`src/rtl/lfsr_sequence_controller.sv`:
```
// lfsr_sequence_controller
//   Command-driven sequencer around a W-bit Fibonacci LFSR. A SEED command
//   loads the LFSR (a zero seed is replaced by DEFAULT_SEED so the register
//   can never lock up at all-zero). A RUN command steps the LFSR N times,
//   streaming each pre-step state on a valid/ready output with full
//   backpressure. An abort ends a run early; done/aborted pulse on exit.
//
// Optional build macro: LFSR_PERIOD_CHECK_EN
//   When defined, the start state of each RUN is captured and period_hit
//   pulses the cycle after a step that lands back on that state. When not
//   defined, period_hit is tied to 0 and no capture register exists.
//
// Ports
//   clk, rst        : clock (rising edge), asynchronous active-low reset
//   cmd_valid/ready : command handshake; accepted only while idle
//   cmd_op          : 0 = SEED, 1 = RUN
//   cmd_seed        : seed value (SEED only)
//   cmd_count       : step count N (RUN only)
//   abort           : terminate the run in progress
//   out_valid/ready : output stream handshake; out_data = current LFSR state
//   busy            : controller not idle
//   done, aborted   : one-cycle end-of-run pulses (aborted coincides with done)
//   seed_fixup      : one-cycle pulse after a zero seed was substituted
//   period_hit      : one-cycle pulse after a full LFSR period (optional)
module lfsr_sequence_controller #(
  parameter int             W            = 3,
  parameter logic [W-1:0]   TAPS         = 'b011,
  parameter logic [W-1:0]   DEFAULT_SEED = 'b001,
  parameter int             CNT_W        = 8
) (
  input  logic             clk,
  input  logic             rst,
  input  logic             cmd_valid,
  output logic             cmd_ready,
  input  logic             cmd_op,
  input  logic [W-1:0]     cmd_seed,
  input  logic [CNT_W-1:0] cmd_count,
  input  logic             abort,
  output logic             out_valid,
  input  logic             out_ready,
  output logic [W-1:0]     out_data,
  output logic             busy,
  output logic             done,
  output logic             aborted,
  output logic             seed_fixup,
  output logic             period_hit
);

  typedef enum logic [1:0] {S_IDLE, S_RUN, S_DONE} state_t;

  state_t           state;
  logic [W-1:0]     lfsr;
  logic [CNT_W-1:0] remaining;
  logic [W-1:0]     lfsr_nxt;
  logic             step;
  logic             run_acc;

  // Feedback enters at the MSB; the register shifts toward bit 0.
  assign lfsr_nxt  = {^(lfsr & TAPS), lfsr[W-1:1]};

  assign cmd_ready = (state == S_IDLE) && rst;
  assign out_valid = (state == S_RUN);
  assign out_data  = lfsr;
  assign busy      = (state != S_IDLE);
  assign step      = out_valid && out_ready;
  assign run_acc   = (state == S_IDLE) && cmd_valid && cmd_op;

  always_ff @(posedge clk or negedge rst) begin
    if (!rst) begin
      state      <= S_IDLE;
      lfsr       <= DEFAULT_SEED;
      remaining  <= '0;
      done       <= 1'b0;
      aborted    <= 1'b0;
      seed_fixup <= 1'b0;
    end else begin
      done       <= 1'b0;
      aborted    <= 1'b0;
      seed_fixup <= 1'b0;
      case (state)
        S_IDLE: begin
          if (cmd_valid) begin
            if (!cmd_op) begin
              lfsr       <= (cmd_seed == '0) ? DEFAULT_SEED : cmd_seed;
              seed_fixup <= (cmd_seed == '0);
            end else if (cmd_count == '0) begin
              // Empty run: straight to the end-of-run cycle, no beats.
              state <= S_DONE;
              done  <= 1'b1;
            end else begin
              remaining <= cmd_count;
              state     <= S_RUN;
            end
          end
        end
        S_RUN: begin
          // A beat handshaken in the abort cycle still completes.
          if (out_ready) begin
            lfsr      <= lfsr_nxt;
            remaining <= remaining - CNT_W'(1);
          end
          if (abort) begin
            state   <= S_DONE;
            done    <= 1'b1;
            aborted <= 1'b1;
          end else if (out_ready && remaining == CNT_W'(1)) begin
            state <= S_DONE;
            done  <= 1'b1;
          end
        end
        S_DONE:  state <= S_IDLE;
        default: state <= S_IDLE;
      endcase
    end
  end

`ifdef LFSR_PERIOD_CHECK_EN
  logic [W-1:0] start_state;

  always_ff @(posedge clk or negedge rst) begin
    if (!rst) begin
      start_state <= DEFAULT_SEED;
      period_hit  <= 1'b0;
    end else begin
      if (run_acc) start_state <= lfsr;
      period_hit <= step && (lfsr_nxt == start_state);
    end
  end
`else
  assign period_hit = 1'b0;
`endif

endmodule

```
`config.mk`:
```
export PLATFORM = asap7
export DESIGN_NAME = lfsr_sequence_controller
export DESIGN_NICKNAME = d
export VERILOG_FILES = /design/src/rtl/lfsr_sequence_controller.sv
export SDC_FILE = /design/constraint.sdc
export NUM_CORES = 1
export LEC_CHECK = 0
export ABC_CLOCK_PERIOD_IN_PS = 435
export BUFFER_PORTS_ARGS = -buffer_cell BUFx2_ASAP7_75t_R
export CAP_MARGIN = 20
export CORE_MARGIN = 1
export CORE_UTILIZATION = 35
export CORNER = BC
export CTS_CLUSTER_SIZE = 24
export DETAILED_ROUTE_END_ITERATION = 10
export PLACE_DENSITY = 0.56
export SLEW_MARGIN = 20
export SYNTH_ARGS = -nofsm -noshare
export SYNTH_HDL_FRONTEND = slang
export SYNTH_SLANG_ARGS = --single-unit
export TNS_END_PERCENT = 50
```
`constraint.sdc`:
```
# times in ps, capacitances in fF
create_clock -name clk -period 435 [get_ports clk]
set_clock_uncertainty 10 [all_clocks]
set_input_delay 87 -clock clk [delete_from_list [all_inputs] [get_ports clk]]
set_output_delay 87 -clock clk [all_outputs]
set_load 0.5 [all_outputs]
```
==> results of run 1 <==
==> critical path: cells and delay by family (launching register included) <==
| kind | cells | cell delay (ps) |
|---|---|---|
| DFF | 1 | 88 |
| buffers and inverters | 2 | 43 |
| and+or+nand+nor | 1 | 53 |
==> through the flow <==
step           setup WS [ps]  area (µm²)  total power, mW  instances
6_report                 115        19.5            0.253        205
4_1_cts                  117        19.5            0.255        205
3_5_place_dp             157        19.1            0.217        201
5_1_grt                  107        19.5            0.263        205
2_1_floorplan            220        16.7            0.200        137
3_3_place_gp             160        19.1            0.216        201
==> cell type report <==
class / count / area (µm²) / share of cell area
clock buffers: 4 / 0.394 / 0.0202
inverters: 23 / 1.02 / 0.0524
multi-input cells: 72 / 8.03 / 0.412
flip-flops and latches: 16 / 6.07 / 0.311
well taps: 48 / 1.40 / 0.0719
tie cells: 17 / 0.744 / 0.0382
repair buffers: 25 / 1.82 / 0.0936
==> layer usage <==
layer,GRT usage,routed length (µm),share of wire,up-vias
M7,0,0,0,-
M2,0.126,141,0.42,716
M6,0,0,0,0
M4,0.0166,23,0.068,19
M5,0.0292,20,0.059,0
M3,0.105,153,0.45,73
M1,-,-,-,487
==> Yosys cell counts, types with 2 or more instances <==
cell type    number  area (µm²)
INVx1            22       0.962
AO21x1            6       0.525
NAND2x1           3       0.262
OR3x1             3       0.262
AND5x1            7       0.816
BUFx6f            3       0.437
NOR2x1            6       0.525
OR4x1             3       0.306
AND4x1            6       0.612
AO32x1            3       0.350
BUFx2             6       0.437
OA21x2            2       0.204
AOI21x1           4       0.467
DFFASRHQNx1      16        6.07
AOI22x1           7        1.02
OA211x2           3       0.350
AND3x1            6       0.525
OAI21x1           4       0.467
==> state kept, by name, indices dropped and copies added, names as in the netlist <==
register,cells
seed_fixup,1
aborted,1
state,2
done,1
out_data,3
remaining,8
==> report_power, final <==
part	internal [mW]	switching (mW)
sequential	0.0825	0.0333
combinational	0.0502	0.0490
clock	0.0197	0.0188
total	0.152	0.101
==> final timing paths <==
check	depth (start not counted)	slack, ps	startpoint	endpoint
worst max-delay path	3	115	state[1]	out_valid
worst min-delay path	1	32	remaining[6]	remaining[6]
worst max register to register	4	194	state[0]	remaining[5]
worst min register to register	1	32	remaining[6]	remaining[6]
max in group asynchronous	1	339	rst	out_data[0]
min in group asynchronous	1	47	rst	out_data[2]
==> cell families after synthesis <==
kind of cell              count (synthesis)  synth area share
DFF                                      16             0.377
and+or+nand+nor                          37             0.230
AOI/OAI and AO/OA                        34             0.259
xor gates and xnor gates                  1           0.00997
other                                     2           0.00544
buffers and inverters                    32             0.118
==> Flow_metrics.wiki, run 1 <==
{| class="wikitable"
! Metric !! Value
|-
| Yosys reg bits || 16
|-
| Setup repair after global routing missed its margin || no
|-
| Proportion of layout cells with a drive suffix above 1 || 0.255
|-
| DRC errors left || 0
|-
| Final-layout worst hold slack || 31.9 ps
|-
| Final period util || 0.736
|-
| Share of async-settable or async-resettable flops after synthesis || 1.00
|-
| Worst-margin pin slew || 120 ps
|-
| Core outline area || 43.7 µm²
|-
| Hold Vio Cnt, Final || 0
|-
| Critical path fanouts, max || 23
|-
| GP Congestion || 0.498
|-
| Setup Total Neg Slack || 0 ps
|-
| Vias after detailed routing || 1,295
|-
| All-Layer GR Usage || 0.0565
|-
| Max-slew violation count || 0
|-
| Die Wd || 8.78 µm
|-
| Post-detailed-route count of antenna-violating nets || 0
|-
| Clock tree from TritonCTS || done
|-
| Iteration-0 DRC count of the detailed router || 42
|-
| # port buffers || 25
|-
| Status || finished, final reports clean
|-
| Number of CTS-inserted buffers || 3
|-
| Post-CTS resize count || 0
|-
| Area overhead of the layout relative to synthesis || 21.1%
|-
| Power per unit of standard cell area || 13,000 nW/µm²
|-
| Vias in the first global route || 1,251
|-
| Standard cell with the maximum stage delay on the critical path || DFFASRHQNx1
|-
| Overflow left after global routing || 0
|-
| Dpl hpwl || 263 µm
|-
| Max-Slew Margin vs Limit || 0.625
|-
| Clock latency reported for the late side of the worst-skew pair || 33 ps
|-
| Die area || 77.1 µm²
|-
| Average footprint of a synthesized cell || 0.132 µm²
|-
| Number of levels the H-tree was split into || 1
|-
| Final antenna diode count || 0
|-
| Leakage Power || 8.45 nW
|-
| Data arrival time of the worst path || 223 ps
|-
| Maximum number of pins on one net before global-route repair || 24
|-
| Vert. Die Dim || 8.78 µm
|-
| First-pass detailed-route iteration total || 3
|-
| Post CTS Setup Buffer Count || 0
|-
| Number of warning messages in the yosys log || 1
|-
| Maximum clock frequency || 3.12 GHz
|-
| Worst path required time || 338 ps
|-
| Post-CTS Hold Buffers || 0
|-
| Average vias per placed instance || 6.32
|-
| WS Path Type || reg -> out
|-
| Post-synthesis instance total || 122
|-
| Maximum number of buffers from clock root to sink || 2
|-
| Maximum vdd drop || 1690 µV
|-
| Commonest register cell after synthesis || DFFASRHQNx1
|-
| Clock transition time at the flip-flop clock pins of the worst setup and hold paths || 22 ps
|-
| Count of pins on the block boundary || 27
|-
| Max-capacitance violation count || 0
|-
| Net count, final || 175
|-
| Endpoint class of the critical path || output port
|-
| Shortest clock period the worst path allows after layout || 320 ps
|-
| List of cells traversed by the critical path || NAND2x1 -> INVx1 -> BUFx2
|-
| Stage delay of the slowest cell on the critical path || 88 ps
|-
| Core Rows || 24
|-
| Final setup vio count || 0
|-
| Number of sinks handled by clock tree synthesis || 16
|-
| Total length of routed wires || 339 µm
|-
| Most common library cell in the layout ignoring fill and taps || BUFx2
|-
| Sequential-to-total area share from yosys stat || 0.377
|-
| Final core utilization || 0.445
|-
| Clock Tree Root || BUFx2
|-
| First-pass GRT wire length || 552 µm
|-
| Mapped cell area || 16.1 µm²
|-
| Startpoint Class || register
|-
| Class of the worst hold path || reg -> reg
|-
| Leading cell types in the layout, fill and taps excluded || BUFx2, INVx1, DFFASRHQNx1, TIEHIx1
|-
| Starting utilization of the core area || 0.368
|-
| Post-detailed-route wirelength per cell || 1.65 µm
|-
| Filler instances || 256
|-
| Number of unique standard cell types used by synthesis || 30
|}
No activity file was read; power rests on OpenSTA's default activity.
==> inputs of run 2 (changes only) <==
- ABC_CLOCK_PERIOD_IN_PS: 435 -> 300
- clock period: 435 -> 300 ps (I/O delays scaled with it)
==> run 2 against run 1 <==
  * Highest routed layer unchanged
  * Final cell count grew 0.49%
  * Count of clock-buffer cells in the layout down 1
  * Sequential cell count stayed put
  * Core utilization is the same
  * Critical endpoint unchanged
  * Setup slack lost 67 ps
  * Non-clock buffer count increased by 2
==> Flow_metrics.wiki, run 2 (synthesis gave the netlist of run 1 again) <==
{| class="wikitable"
! Metric !! Value
|-
| Status || finished, final reports clean
|-
| Startpoint Class || register
|-
| Stage delay of the slowest cell on the critical path || 48 ps (-40 ps)
|-
| Maximum number of buffers from clock root to sink || 2 (unchanged)
|-
| Post-CTS resize count || 0 (unchanged)
|-
| All-Layer GR Usage || 0.0574 (+0.000959)
|-
| Die Wd || 8.78 µm (unchanged)
|-
| Filler instances || 257 (+0.39%)
|-
| First-pass detailed-route iteration total || 3 (unchanged)
|-
| Total length of routed wires || 341 µm (+0.59%)
|-
| Clock Tree Root || BUFx2
|-
| Final antenna diode count || 0 (unchanged)
|-
| Maximum number of pins on one net before global-route repair || 23 (-4.2%)
|-
| Iteration-0 DRC count of the detailed router || 37 (-12%)
|-
| Leading cell types in the layout, fill and taps excluded || BUFx2, INVx1, DFFASRHQNx1, TIEHIx1
|-
| Core outline area || 43.7 µm² (unchanged)
|-
| GP Congestion || 0.484 (-2.8%)
|-
| Clock transition time at the flip-flop clock pins of the worst setup and hold paths || 20 ps (-2 ps)
|-
| Clock latency reported for the late side of the worst-skew pair || 32 ps (about the same)
|-
| Vias after detailed routing || 1,279 (-1.2%)
|-
| Post-CTS Hold Buffers || 0 (unchanged)
|-
| Flip-flop count of the largest register after layout || 8 (unchanged)
|-
| Setup repair after global routing missed its margin || no
|-
| Final-layout worst hold slack || 21.8 ps (-10.1 ps)
|-
| Core Rows || 24 (unchanged)
|-
| Post CTS Setup Buffer Count || 0 (unchanged)
|-
| DRC errors left || 0 (unchanged)
|-
| Number of CTS-inserted buffers || 3 (unchanged)
|-
| Vias in the first global route || 1,193 (-4.6%)
|-
| Count of buffering cells on the critical path with inverters included || 3 (+1)
|-
| Worst path top cell family by delay || buffers and inverters
|-
| Standard cell with the maximum stage delay on the critical path || DFFASRHQNx1
|-
| Post-detailed-route wirelength per cell || 1.66 µm (+0.10%)
|-
| First-pass GRT wire length || 553 µm (+0.18%)
|-
| Post-detailed-route count of antenna-violating nets || 0 (unchanged)
|-
| Net count, final || 177 (+1.1%)
|-
| Worst path required time || 230 ps (-108 ps)
|-
| Average vias per placed instance || 6.21 (-1.7%)
|-
| Most common library cell in the layout ignoring fill and taps || BUFx2
|-
| Class of the worst hold path || in -> async
|-
| Starting utilization of the core area || 0.368 (unchanged)
|-
| Count of pins on the block boundary || 27 (unchanged)
|-
| WS Path Type || reg -> out
|-
| Final period util || 0.841
|-
| Clock tree from TritonCTS || done
|-
| Max-Slew Margin vs Limit || 0.817 (+0.193)
|-
| Number of sinks handled by clock tree synthesis || 16 (unchanged)
|-
| Worst-margin pin slew || 58.4 ps (-61.7 ps)
|-
| Number of levels the H-tree was split into || 1 (unchanged)
|-
| Max-capacitance violation count || 0 (unchanged)
|-
| Maximum vdd drop || 2730 µV (+62%)
|-
| Dpl hpwl || 260 µm (-1.4%)
|-
| Overflow left after global routing || 0 (unchanged)
|-
| Proportion of layout cells with a drive suffix above 1 || 0.259 (+0.00472)
|-
| Critical path fanouts, max || 15 (-35%)
|-
| Hold Vio Cnt, Final || 0 (unchanged)
|-
| Leakage Power || 8.51 nW (+0.66%)
|-
| Die area || 77.1 µm² (unchanged)
|-
| Final setup vio count || 0 (unchanged)
|-
| Area overhead of the layout relative to synthesis || 21.1% (unchanged)
|-
| Setup Total Neg Slack || 0 ps (unchanged)
|-
| # port buffers || 25 (unchanged)
|-
| Endpoint class of the critical path || output port
|-
| Data arrival time of the worst path || 182 ps (-41 ps)
|-
| List of cells traversed by the critical path || INVx2 -> NAND2x1 -> INVx1 -> BUFx2
|-
| Register with the highest flop count || remaining
|-
| Vert. Die Dim || 8.78 µm (unchanged)
|-
| Shortest clock period the worst path allows after layout || 252 ps
|-
| Power per unit of standard cell area || 18,200 nW/µm² (+39%)
|-
| Maximum clock frequency || 3.96 GHz
|-
| Max-slew violation count || 0 (unchanged)
|}
run 2: cell count changes in the layout (fill, tap and decap cells not counted):
cell,before,now
BUFx3,0,2
BUFx8,1,0
run 2: per-layer routing:
layer	vias to the layer above	GRT usage	wire, µm
M3	64	0.105	158
M4	19	0.0182	24
M5	0	0.0292	19
M6	0	0	0
M2	706	0.130	138
M7	-	0	0
M1	490	-	-
run 2: per-stage QoR:
step | cell area [µm²] | util | std cells | setup WS [ps] | total power, mW
after CTS | 19.5 | 0.445 | 206 | 46.7 | 0.355
after global routing | 19.5 | 0.445 | 206 | 37.5 | 0.368
after global placement | 19.3 | 0.440 | 203 | 86.1 | 0.316
after detailed placement | 19.3 | 0.440 | 203 | 85.4 | 0.317
final | 19.5 | 0.445 | 206 | 47.7 | 0.354
after floorplan | 16.7 | - | 137 | 112 | 0.290
run 2: path summary, 6_finish.rpt:
path	startpoint	endpoint	slack [ps]	cells past startpoint
setup / recovery	state[0]	out_valid	48	4
hold / removal	rst	out_data[2]	22	1
setup reg to reg	state[0]	remaining[5]	85	5
hold reg to reg	remaining[6]	remaining[6]	32	1
max in group asynchronous	rst	out_data[0]	229	1
min in group clk	abort	aborted	27	2
run 2: where the power goes:
group          total [mW]  switching, mW  internal [mW]
Combinational       0.155         0.0799         0.0746
Sequential          0.160         0.0404          0.120
Clock              0.0390         0.0253         0.0137
Total               0.354          0.146          0.208
run 2: cell type report:
class | count | area [µm²] | share of cell area
flip-flops and latches | 16 | 6.07 | 0.311
multi-input cells | 72 | 8.03 | 0.412
tie cells | 17 | 0.744 | 0.0382
inverters | 23 | 1.02 | 0.0524
well taps | 48 | 1.40 | 0.0719
repair buffers | 27 | 2.00 | 0.103
clock buffers | 3 | 0.219 | 0.0112
